--- src/rtl/div3_frame_tx.sv ---
// div3_frame_tx: serial frame transmitter for a divide-by-3 residue checker.
// Shifts a WIDTH-bit payload out MSB-first and then appends 2 check bits.
// The check bits make the whole (WIDTH+2)-bit frame, read as an unsigned
// MSB-first integer, an exact multiple of 3.
//
// Optional feature: define DIV3_TX_INJECT_EN to add the 'inject' input. When
// 'inject' is high on the accept edge, check[0] of that frame is inverted. This
// deliberately produces a frame that is not a multiple of 3.
//
// Handshake: a frame is accepted on a rising edge where start==1 and busy==0.
// din (and inject) are sampled on that edge only. start is ignored while busy==1.
// busy falls one cycle after the last check bit, so back-to-back frames are
// separated by exactly one idle cycle.
module div3_frame_tx #(
  parameter int WIDTH = 8
) (
  input  logic             clk,
  input  logic             rst,
  input  logic             start,
  input  logic [WIDTH-1:0] din,
`ifdef DIV3_TX_INJECT_EN
  input  logic             inject,
`endif
  output logic             busy,
  output logic             dout,
  output logic             dvalid,
  output logic             last,
  output logic [1:0]       check,
  output logic [1:0]       state_dbg
);

  localparam int CW = (WIDTH > 2) ? $clog2(WIDTH) : 1;

  typedef enum logic [1:0] {
    IDLE = 2'd0,
    DATA = 2'd1,
    CHK  = 2'd2
  } state_t;

  state_t           state;
  logic [WIDTH-2:0] sr;      // payload bits not yet placed on dout
  logic [CW-1:0]    cnt;     // bit index inside DATA, check index inside CHK
  logic [1:0]       r;       // payload residue mod 3 of the bits already sent
  logic             inj_q;   // inject captured at accept
  logic [1:0]       r_next;
  logic [1:0]       new_check;

  // Residue after appending one bit: (2r + b) mod 3. The code 2'b11 is illegal
  // and collapses to 0.
  function automatic logic [1:0] r_step(input logic [1:0] rr, input logic b);
    case (rr)
      2'd0:    r_step = b ? 2'd1 : 2'd0;
      2'd1:    r_step = b ? 2'd0 : 2'd2;
      2'd2:    r_step = b ? 2'd2 : 2'd1;
      default: r_step = 2'd0;
    endcase
  endfunction

  // Check value (3 - r) mod 3. This works because frame = payload*4 + check
  // and 4 is congruent to 1 mod 3.
  function automatic logic [1:0] chk_of(input logic [1:0] rr);
    case (rr)
      2'd1:    chk_of = 2'd2;
      2'd2:    chk_of = 2'd1;
      default: chk_of = 2'd0;
    endcase
  endfunction

  // Fold the payload bit currently on dout into the residue, and derive the check bits from it.
  always_comb begin
    r_next    = r_step(r, dout);
    new_check = chk_of(r_next) ^ {1'b0, inj_q};
  end

  assign state_dbg = state;

  // Frame sequencer. All outputs are registered here.
  always_ff @(posedge clk) begin
    if (rst) begin
      state  <= IDLE;
      sr     <= '0;
      cnt    <= '0;
      r      <= 2'd0;
      inj_q  <= 1'b0;
      busy   <= 1'b0;
      dout   <= 1'b0;
      dvalid <= 1'b0;
      last   <= 1'b0;
      check  <= 2'd0;
    end else begin
      case (state)
        IDLE: begin
          busy   <= 1'b0;
          dout   <= 1'b0;
          dvalid <= 1'b0;
          last   <= 1'b0;
          if (start) begin
            state  <= DATA;
            busy   <= 1'b1;
            dvalid <= 1'b1;
            dout   <= din[WIDTH-1];
            sr     <= din[WIDTH-2:0];
            cnt    <= '0;
            r      <= 2'd0;
`ifdef DIV3_TX_INJECT_EN
            inj_q  <= inject;
`else
            inj_q  <= 1'b0;
`endif
          end
        end
        DATA: begin
          r <= r_next;
          if (cnt == CW'(WIDTH - 1)) begin
            check <= new_check;
            dout  <= new_check[1];
            cnt   <= '0;
            state <= CHK;
          end else begin
            dout <= sr[WIDTH-2];
            sr   <= sr << 1;
            cnt  <= cnt + CW'(1);
          end
        end
        CHK: begin
          if (cnt == '0) begin
            dout <= check[0];
            last <= 1'b1;
            cnt  <= CW'(1);
          end else begin
            dout   <= 1'b0;
            dvalid <= 1'b0;
            last   <= 1'b0;
            busy   <= 1'b0;
            cnt    <= '0;
            state  <= IDLE;
          end
        end
        default: begin
          state  <= IDLE;
          sr     <= '0;
          cnt    <= '0;
          r      <= 2'd0;
          inj_q  <= 1'b0;
          busy   <= 1'b0;
          dout   <= 1'b0;
          dvalid <= 1'b0;
          last   <= 1'b0;
          check  <= 2'd0;
        end
      endcase
    end
  end

endmodule

--- config.mk ---
export PLATFORM = asap7
export DESIGN_NAME = div3_frame_tx
export DESIGN_NICKNAME = d
export VERILOG_FILES = /design/src/rtl/div3_frame_tx.sv
export SDC_FILE = /design/constraint.sdc
export NUM_CORES = 1
export LEC_CHECK = 0
export BUFFER_PORTS_ARGS = -buffer_cell BUFx2_ASAP7_75t_R
export CORE_UTILIZATION = 50
export CORNER = BC
export CTS_CLUSTER_DIAMETER = 40
export CTS_CLUSTER_SIZE = 24
export DETAILED_ROUTE_END_ITERATION = 8
export MAX_ROUTING_LAYER = M5
export PLACE_DENSITY = 0.79
export SLEW_MARGIN = 20
export SYNTH_ARGS = -nofsm -noshare
export SYNTH_HDL_FRONTEND = slang
export SYNTH_SLANG_ARGS = --single-unit
--- constraint.sdc ---
# times in ps, capacitances in fF
create_clock -name clk -period 340 [get_ports clk]
set_input_delay 51 -clock clk [delete_from_list [all_inputs] [get_ports clk]]
set_output_delay 51 -clock clk [all_outputs]
set_load 1 [all_outputs]
Word level (Yosys, flattened, before mapping)
Cells that the tools add are included.
- bits in registers: 20
- bits in latches: 0
- memory bits (writable): 0
- ROM bits: 0
- input bits: 11
- memories kept: 0
- $add $sub $neg: 1
- multipliers: 0
- divide/modulo/power cells: 0
- magnitude comparators: 0
- equal/unequal tests: 11
- shift-type cells: 0
- multiplexer cells: 31
- bitwise logic cells: 5
- reductions and logical operators: 11
- operators by type and width (kind ; count):
    7-bit case mux with 3 select lines ; 1
    2-bit case mux with 3 select lines ; 3
    2-bit 2-to-1 mux ; 7
    7-bit 2-to-1 mux ; 2
    1-bit 2-to-1 mux ; 9
    3-bit case mux with 3 select lines ; 1
    2-bit != test (second input constant) ; 4
    2-bit case mux with 2 select lines ; 2
    2-bit AND reduction ; 4
    2-bit by 1-bit == test with 1-bit output (second input constant) ; 3
    2-bit == test (second input constant) ; 3
    3-bit 2-to-1 mux ; 2
    1-bit case mux with 3 select lines ; 2
    3-bit AND reduction ; 2
    2-bit logical NOT ; 2
    1-bit inverter ; 4
    1-bit case mux with 2 select lines ; 2
    2-bit OR reduction ; 2
    3-bit by 1-bit adder with 3-bit output (second input constant) ; 1
    3-bit == test (second input constant) ; 1
    3-bit logical NOT ; 1
    2-bit by 1-bit XOR with 2-bit output ; 1

Longest topological paths before layout
Gate-level depths: netlist of the first run.
- depth in word-level cells: 7
- mapped depth: 6

Least setup slack after synthesis of the first run
OpenSTA, ideal clock, no wires.
- path kind: register to register
- start: register cnt[1]
- end: register sr[1]
- setup time: 13.8 ps
- arrival time: 153.0 ps
- slack: 173.1 ps
- stages on the path, launching flop included: 5
- buffers on the path: 0
- period minus slack after synthesis: 166.9 ps
- path through: DFFHQNx1 > OR3x2 > OR3x2 > OA211x2 > AOI211x1
- longest elaborated chain between the ends: 3
- ends and longest elaborated chain (item ; RTL line ; RTL):
    from (decl) ; 42 ; logic [CW-1:0] cnt;
    from (signal assigned) ; 122 ; cnt <= cnt + CW'(1);
    3-bit == test ; 114 ; if (cnt == CW'(WIDTH - 1)) begin
    2-bit != test (no source line) ; - ;
    3-bit AND reduction (no source line) ; - ;
    to (signal assigned) ; 102 ; sr <= din[WIDTH-2:0];
    to (signal assigned) ; 121 ; sr <= sr << 1;
    to (decl) ; 41 ; logic [WIDTH-2:0] sr;
Every way passes these cells.
A chain may end at the register's enable or synchronous reset.

Worst setup path after layout of the first run
- start: register state[1] (netlist: state_dbg[1])
- end: output state_dbg[1]
- RTL lines (item ; RTL line ; RTL):
    from (decl) ; 40 ; state_t state;
    from (signal assigned) ; 80 ; state <= IDLE;
    from (signal assigned) ; 98 ; state <= DATA;
    from (signal assigned) ; 118 ; state <= CHK;
    to (decl) ; 29 ; output logic [1:0] state_dbg
No word-level cell between the ends.

==> results.tsv, run 1 <==
metric	value	unit
worst_slack	122	ps
hold_path_class	in -> reg	
synth_cell_types	28	
synth_top_area_frac	0.361	
yosys.area_share.adder	0	
max_cap_viol_count	0	
worstHoldPathCells	4	
synthXorXnorAreaFrac	0.0209	
ys_ff_latch	19	
yosys.area_share.simple	0.214	
cp_slowest_cell	DFFHQNx1	
startpoint	state_dbg[1]$_SDFFE_PP0P_	
period_share	0.642	
avgSynthCellArea	0.130	µm²
wl_m4	19	µm
core	29.7	µm²
status	completed	
dp.final_hpwl	181	µm
synth-compound-area-share	0.318	
r2r-end	sr[5]$_SDFFE_PP0P_	
max_slew_margin	0.762	
totalWireLength	244	µm
place.gp.congestion	0.509	
insertion_delay	34	ps
rows	20	
grt-ovfl-total	0	
initial_utilization	0.516	
syn-instance-count	118	
grt_pass1_vias	1007	
ant_nets	0	
pwr_density_cell	10500	nW/µm²
path_class	reg -> out	
r2r_slack	133	ps
synth_commonest_cells	DFFHQNx1 (19), INVx1 (12), OA21x2 (10)	
hold_viol	0	
synth_most_common_cell	DFFHQNx1	
grt_usage	0.0731	
highest_layer	M5	
period_needed	218	ps
vias	1060	
grt_max_degree	25	
fin_util	0.593	
syn_area	15.4	µm²
cts_tree	done	
tightest_slew	76.1	ps
final.setup_skew	2.63	ps
worstHoldStart	din[0]	
slowest_delay	61	ps
synth_top_area_cell	DFFHQNx1	
synth_comb_area_leader	compound AO/OA/AOI/OAI gates	
cts_buffers	3	
r2r_cells	4	
hold_buffers	0	
start_kind	register	
ctsResizeCount	0	
yosysWarnings	1	
ys_seq_area_frac	0.361	
fmax	4.58	GHz
drive_above_1_share	0.402	
wl_per_cell	1.42	µm
synth-main-ff-cell	DFFHQNx1	
die_area	56.9	µm²
syn_to_final_growth	14.8	%
postCtsSetupRepairBufs	0	
peakVddDrop	3.94	mV
root_buffer	BUFx2	
cp-end-kind	output port	
io-pin-count	19	
nFillCells	159	
io_buffers	18	
setup_tns	0	ps
rsz0062_at_grt	false	
design_area	17.6	µm²
drt-m2-wl	101	µm
cts.reportedPaths.clkPinSlew	25	ps
r2r_start	state_dbg[1]$_SDFFE_PP0P_	
route.m3.wl	115	µm
required	289	ps
grt_pass1_wl	431	µm
netlist_top_cells_area	DFFHQNx1 (36%), AOI211x1 (9.1%), OA21x2 (6.6%)	
setup_violations	0	
timing.hold.ws	40.0	ps
synth-async-reset-ratio	0	
holdPathEnd	sr[0]$_SDFFE_PP0P_	
drc	0	
num_antenna_cells	0	
dieHeight	7.54	µm
cts_buffer_depth	2	
syn_nets	129	
dpl_worst_slack	142	ps
dpl_cell_area	17.2	µm²
fin_nets	144	
crit_fanout	14	
die_w	7.54	µm
leakage	9.85	nW
drt_iter0_drc	45	
worstPathArrival	167	ps
first_pass_iters	2	
viasPerCell	6.16	
cts_sinks	19	
htreeDepth	1	
crit_path_cell_trace	INVx1, BUFx2	
maxSlewViolCount	0	
==> layer usage <==
| metal | vias to the layer above | GRT usage |
|---|---|---|
| M1 | 441 | - |
| M4 | 15 | 0.0187 |
| M5 | 0 | 0.0184 |
| M2 | 548 | 0.132 |
| M3 | 56 | 0.106 |
| M6 | 0 | - |
| M7 | - | - |
==> per-stage QoR <==
stage	cells	power, mW
finish	172	0.186
global route	172	0.191
CTS	172	0.187
detailed placement	168	0.130
global placement	168	0.130
floorplan	118	0.125
==> cells in the final DEF (no fill, tap or decap), types with 2 or more instances in the layout <==
cell and instances:
BUFx2 21, NOR2x1 2, OA21x2 10, DFFHQNx1 19, AOI21x1 6, AOI211x1 8
OA211x2 7, AND3x1 5, OR2x2 4, OR3x2 2, AO21x1 4, AO32x1 2
NAND2x1 9, AND4x1 2, INVx1 12, OR3x1 7
==> registers in the layout (all words and copies together) (netlist names) <==
register	cells
dvalid	1
dout	1
r	2
last	1
state_dbg	2
sr	7
check	2
cnt	3
==> layout make-up <==
cell class,count,area (µm²),area share
multi-input cells,77,8.49,0.481
flip-flops and latches,19,5.54,0.314
repair buffers,19,1.40,0.0794
well taps,40,1.17,0.0662
inverters,13,0.583,0.0331
clock buffers,4,0.452,0.0256
==> power by group <==
| group | switching (mW) | internal (mW) | leakage (nW) |
|---|---|---|---|
| combinational | 0.0170 | 0.0171 | 6.40 |
| clock | 0.0273 | 0.0318 | 0.359 |
| sequential | 0.00363 | 0.0892 | 3.09 |
| total | 0.0479 | 0.138 | 9.85 |
==> worst max-delay path: cells and delay by family, from the launching register on <==
| family | cells | cell delay (ps) |
|---|---|---|
| flops | 1 | 61 |
| buf+inv | 2 | 69 |
==> how the worst max path moves through the flow <==
stage                                     to  depth (start not counted)
after CTS                       state_dbg[1]                          2
after global placement    sr[6]$_SDFFE_PP0P_                          4
after detailed placement  sr[5]$_SDFFE_PP0P_                          4
after floorplan           sr[1]$_SDFFE_PP0P_                          4
final                           state_dbg[1]                          2
after global routing            state_dbg[1]                          2
==> cells by family (layout without fill, tap and decap cells) <==
family | count (synthesis) | in the layout
AOI/OAI and AO/OA | 40 | 40
xor gates and xnor gates | 2 | 2
DFF | 19 | 19
buffers and inverters | 22 | 36
and+or+nand+nor | 35 | 35
No activity file was read; power rests on OpenSTA's default activity.
==> run 2: changes to the inputs <==
--- a/config.mk
+++ b/config.mk
@@ -12,7 +12,7 @@
 export CTS_CLUSTER_SIZE = 24
 export DETAILED_ROUTE_END_ITERATION = 8
 export MAX_ROUTING_LAYER = M5
-export PLACE_DENSITY = 0.79
+export PLACE_DENSITY = 0.82
 export SLEW_MARGIN = 20
 export SYNTH_ARGS = -nofsm -noshare
 export SYNTH_HDL_FRONTEND = slang
==> constraint.sdc (replaced) <==
# times in ps, capacitances in fF
create_clock -name clk -period 191 [get_ports clk]
set_input_delay 28.65 -clock clk [delete_from_list [all_inputs] [get_ports clk]]
set_output_delay 28.65 -clock clk [all_outputs]
set_load 1 [all_outputs]
==> run 2 against run 1 <==
Net effect: setup slack lost 110 ps; critical path depth grew 2; wire length grew 4.1%; via count grew 0.47%; first-iteration DRC count shrank 42%; utilization grew 1.1 points; combinational power grew 87%; power grew 64%; clock power grew 28%; sequential share of layout area shrank 0.59 points; worst hold slack lost 23 ps; clock skew grew 0.19 ps; critical path type is now reg -> reg; critical endpoint is now sr[1]$_SDFFE_PP0P_; largest cell class unchanged; highest routed layer unchanged.
==> results.tsv, run 2 (synthesis results as in run 1) <==
metric	value	unit	change
dp.final_hpwl	197	µm	was 181 µm
final_common_cell	BUFx2		unchanged
final_cell_mix	BUFx2 (22), DFFHQNx1 (19), INVx1 (12)		was BUFx2 (21), DFFHQNx1 (19), INVx1 (12)
grt_util_m2	0.133		was 0.132
top_register	sr		unchanged
grt_pass1_wl	448	µm	was 431 µm
hold_path_class	in -> reg		unchanged
worstPathArrival	202	ps	was 167 ps
multi_input_area	8.49	µm²	unchanged
final.setup_skew	2.82	ps	was 2.63 ps
nFillCells	156		was 159
largest_reg_flops	7		unchanged
ctsResizeCount	0		unchanged
required	213	ps	was 289 ps
drt_iter0_drc	26		was 45
path_class	reg -> reg		was reg -> out
grt_max_degree	17		was 25
period_needed	180	ps	
hold_buffers	0		unchanged
htreeDepth	1		unchanged
critPathBufInv	0		was 2
syn_to_final_growth	17.0	%	was 14.8%
cts_tree	done		unchanged
vias	1065		was 1060
slowest_delay	54	ps	was 61 ps
cts_sinks	19		unchanged
peakVddDrop	6.06	mV	was 3.94 mV
totalWireLength	254	µm	was 244 µm
grt.busiest_layer	M2		unchanged
rsz0062_at_grt	false		unchanged
leakage	10.3	nW	was 9.85 nW
io_buffers	18		unchanged
grt_pass1_vias	1036		was 1007
die_w	7.54	µm	unchanged
seqCellArea	5.54	µm²	unchanged
setup_violations	0		unchanged
root_buffer	BUFx2		unchanged
drc	0		unchanged
total_power	306	µW	was 186 µW
ant_nets	0		unchanged
cp_slowest_cell	DFFHQNx1		unchanged
reg.largest.list	sr: 7 flops, cnt: 3 flops		unchanged
critPathTopFamily	simple AND/OR/NAND/NOR gates		was buffers and inverters
postCtsSetupRepairBufs	0		unchanged
grt.m3_usage	0.117		was 0.106
status	completed		unchanged
first_pass_iters	4		was 2
cts_buffer_depth	2		unchanged
num_antenna_cells	0		unchanged
start_kind	register		unchanged
crit_fanout	8		was 14
tightest_slew	66.2	ps	was 76.1 ps
hold_viol	0		unchanged
die_area	56.9	µm²	unchanged
insertion_delay	34	ps	about the same
rows	20		unchanged
max_slew_margin	0.793		was 0.762
dieHeight	7.54	µm	unchanged
grt_usage	0.0775		was 0.0731
cts_buffers	3		unchanged
maxSlewViolCount	0		unchanged
design_area	18.0	µm²	was 17.6 µm²
viasPerCell	6.02		was 6.16
fin_nets	149		was 144
io-pin-count	19		unchanged
use_m4	0.0216		was 0.0187
core	29.7	µm²	unchanged
place.gp.congestion	0.514		was 0.509
dpl_cell_area	17.7	µm²	was 17.2 µm²
wl_per_cell	1.44	µm	was 1.42 µm
fmax	5.56	GHz	
period_share	0.942		
initial_utilization	0.516		unchanged
cp-end-kind	register		was output port
drive_above_1_share	0.423		was 0.402
cts.reportedPaths.clkPinSlew	25	ps	about the same
setup_tns	0	ps	unchanged
crit_path_cell_trace	OR3x2, OR3x2, OA211x2, AOI211x1		was INVx1, BUFx2
grt-ovfl-total	0		unchanged
cp_common_cell	OR3x2		
max_cap_viol_count	0		unchanged
pwr_density_cell	17000	nW/µm²	was 10500 nW/µm²
fin_util	0.604		was 0.593
-- run 2: final timing paths --
path | start | slack [ps] | cells past startpoint | end
worst max-delay path | cnt[1]$_SDFFE_PP0P_ | 11 | 4 | sr[1]$_SDFFE_PP0P_
worst min-delay path | din[0] | 17 | 4 | sr[0]$_SDFFE_PP0P_
worst max register to register | cnt[1]$_SDFFE_PP0P_ | 11 | 4 | sr[1]$_SDFFE_PP0P_
worst min register to register | sr[4]$_SDFFE_PP0P_ | 41 | 1 | sr[4]$_SDFFE_PP0P_
-- run 2: stage by stage --
step / setup WS (ps) / std cells / hold slack (ps)
after global routing: 8.05 / 177 / 18.3
after global placement: 21.4 / 173 / 39.8
after floorplan: 24.1 / 118 / 38.3
final: 11.1 / 177 / 17.4
after CTS: 11.8 / 177 / 17.6
after detailed placement: 18.9 / 173 / 39.7
-- run 2: layout make-up --
type | instances | share of cell area
inverters | 13 | 0.0325
well taps | 40 | 0.0649
flip-flops and latches | 19 | 0.308
clock buffers | 4 | 0.0162
multi-input cells | 77 | 0.472
repair buffers | 24 | 0.106
-- run 2: report_power, final --
group | leakage, nW | total, mW | internal (mW) | switching (mW)
logic | 7.05 | 0.0639 | 0.0334 | 0.0305
registers | 3.09 | 0.166 | 0.159 | 0.00718
clock network | 0.174 | 0.0758 | 0.0281 | 0.0477
total | 10.3 | 0.306 | 0.220 | 0.0854
-- run 2: layer usage --
metal / wire [µm] / share of wire
M6: 0 / 0
M5: 8 / 0.031
M2: 97 / 0.38
M3: 125 / 0.49
M7: 0 / 0
M4: 22 / 0.087
-- run 2: worst reg2reg max path, delay by kind of cell, from the launching register on --
kind               cells  stage delay [ps]
DFF                    1               54
and+or+nand+nor        2               71
AOI/OAI and AO/OA      2               43
==> run 3: changes to the inputs <==
--- a/config.mk
+++ b/config.mk
@@ -6,13 +6,15 @@
 export NUM_CORES = 1
 export LEC_CHECK = 0
 export BUFFER_PORTS_ARGS = -buffer_cell BUFx2_ASAP7_75t_R
-export CORE_UTILIZATION = 50
+export CELL_PAD_IN_SITES_DETAIL_PLACEMENT = 1
+export CELL_PAD_IN_SITES_GLOBAL_PLACEMENT = 2
+export CORE_UTILIZATION = 33
 export CORNER = BC
 export CTS_CLUSTER_DIAMETER = 40
 export CTS_CLUSTER_SIZE = 24
 export DETAILED_ROUTE_END_ITERATION = 8
 export MAX_ROUTING_LAYER = M5
-export PLACE_DENSITY = 0.82
+export PLACE_DENSITY = 0.83
 export SLEW_MARGIN = 20
 export SYNTH_ARGS = -nofsm -noshare
 export SYNTH_HDL_FRONTEND = slang
==> run 3 against run 2 <==
Net effect: power rose by 0.65%; worst hold slack got worse by 6.3 ps; setup slack gained 3.8 ps; largest cell class unchanged; global-route usage down 1.0 points; clock-buffer cell count unchanged; flip-flop and latch count is the same; clock power rose by 0.5%; combinational power increased by 3.1%; sequential share of layout area shrank 0.83 points; non-clock buffer count increased by 3.
==> results.tsv, run 3 (synthesis results as in run 1) <==
metric	value	unit	change
r2r_cells	4		unchanged
hold_viol	0		unchanged
viasPerCell	5.94		was 6.02
drt_iter0_drc	17		was 26
final.setup_skew	2.34	ps	was 2.82 ps
num_antenna_cells	0		unchanged
final_cell_mix	BUFx2 (22), DFFHQNx1 (19), INVx1 (12)		unchanged
place.gp.congestion	0.514		about the same
fin_nets	152		was 149
cts_buffers	3		unchanged
hold_buffers	0		unchanged
r2r_start	state_dbg[0]$_SDFFE_PP0P_		was cnt[1]$_SDFFE_PP0P_
rsz0062_at_grt	false		unchanged
initial_utilization	0.351		was 0.516
ant_nets	0		unchanged
startpoint	state_dbg[0]$_SDFFE_PP0P_		was cnt[1]$_SDFFE_PP0P_
drive_above_1_share	0.436		was 0.423
worstPathArrival	198	ps	was 202 ps
peakVddDrop	3.32	mV	was 6.06 mV
r2r_slack	15	ps	was 11 ps
crit_fanout	14		was 8
htreeDepth	1		unchanged
reg.largest.list	sr: 7 flops, cnt: 3 flops		unchanged
postCtsSetupRepairBufs	0		unchanged
path_class	reg -> reg		unchanged
cp-end-kind	register		unchanged
required	213	ps	about the same
tightest_slew	52.9	ps	was 66.2 ps
hold_path_class	in -> reg		unchanged
endpoint	sr[1]$_SDFFE_PP0P_		unchanged
vias	1116		was 1065
dpl_worst_slack	20.2	ps	was 18.9 ps
wl_per_cell	1.63	µm	was 1.44 µm
grt_pass1_vias	1107		was 1036
grt-ovfl-total	0		unchanged
leakage	10.7	nW	was 10.3 nW
top_register	sr		unchanged
dp.final_hpwl	242	µm	was 197 µm
pwr_density_cell	16700	nW/µm²	was 17000 nW/µm²
io-pin-count	19		unchanged
period_share	0.922		was 0.942
cts_tree	done		unchanged
grt_pass1_wl	503	µm	was 448 µm
syn_to_final_growth	20.2	%	was 17.0%
die_area	77.8	µm²	was 56.9 µm²
cts_sinks	19		unchanged
grt_usage	0.0671		was 0.0775
totalWireLength	306	µm	was 254 µm
root_buffer	BUFx2		unchanged
setup_tns	0	ps	unchanged
largest_reg_flops	7		unchanged
first_pass_iters	4		unchanged
max_cap_viol_count	0		unchanged
timing.hold.ws	11.2	ps	was 17.4 ps
cts.reportedPaths.clkPinSlew	24	ps	was 25 ps
die_w	8.82	µm	was 7.54 µm
status	completed		unchanged
ctsResizeCount	0		unchanged
cts_buffer_depth	2		unchanged
dieHeight	8.82	µm	was 7.54 µm
io_buffers	18		unchanged
fmax	5.68	GHz	was 5.56 GHz
max_slew_margin	0.835		was 0.793
worst_slack	14.9	ps	was 11.1 ps
rows	24		was 20
drc	0		unchanged
r2r-end	sr[1]$_SDFFE_PP0P_		unchanged
insertion_delay	34	ps	about the same
setup_violations	0		unchanged
core	43.7	µm²	was 29.7 µm²
maxSlewViolCount	0		unchanged
period_needed	176	ps	was 180 ps
final_common_cell	BUFx2		unchanged
grt_max_degree	15		was 17
start_kind	register		unchanged
==> run 3: metal layers <==
metal / GRT usage / vias up / wire [µm]
M3: 0.102 / 43 / 148
M6: - / 0 / 0
M1: - / 457 / -
M4: 0.0144 / 14 / 14
M2: 0.115 / 602 / 131
M5: 0.0200 / 0 / 11
M7: - / - / 0
==> run 3: through the flow <==
step / util / std cells / power [mW] / cell area, µm²
after global placement: 0.415 / 184 / 0.237 / 18.2
final: 0.422 / 188 / 0.308 / 18.5
after floorplan: - / 118 / 0.223 / 15.4
after CTS: 0.422 / 188 / 0.310 / 18.5
after global routing: 0.422 / 188 / 0.318 / 18.5
after detailed placement: 0.415 / 184 / 0.238 / 18.2
==> run 3: power breakdown <==
group          internal (mW)  total [mW]  switching [mW]
Combinational         0.0341      0.0659          0.0318
Clock                 0.0281      0.0762          0.0481
Sequential             0.159       0.165         0.00675
==> run 3: cell type report <==
cell class	instances	area, µm²
flip-flops and latches	19	5.54
multi-input cells	77	8.49
fillers	287	25.3
repair buffers	27	2.16
clock buffers	4	0.292
inverters	13	0.583
well taps	48	1.40
==> run 3: how the worst min path moves through the flow <==
| stage | slack [ps] | to | depth (start not counted) | startpoint |
|---|---|---|---|---|
| floorplan | 38 | sr[1]$_SDFFE_PP0P_ | 1 | sr[1]$_SDFFE_PP0P_ |
| global placement | 40 | sr[1]$_SDFFE_PP0P_ | 1 | sr[1]$_SDFFE_PP0P_ |
| detailed placement | 40 | sr[2]$_SDFFE_PP0P_ | 1 | sr[2]$_SDFFE_PP0P_ |
| CTS | 12 | sr[2]$_SDFFE_PP0P_ | 2 | rst |
| global route | 11 | cnt[2]$_SDFFE_PP0P_ | 2 | rst |
| finish | 11 | cnt[2]$_SDFFE_PP0P_ | 2 | rst |
==> run 3: critical path: stages (launching register included) <==
cell	delay [ps]
DFFHQNx1	59
BUFx6f	26
OR3x2	35
OA211x2	31
AOI211x1	11
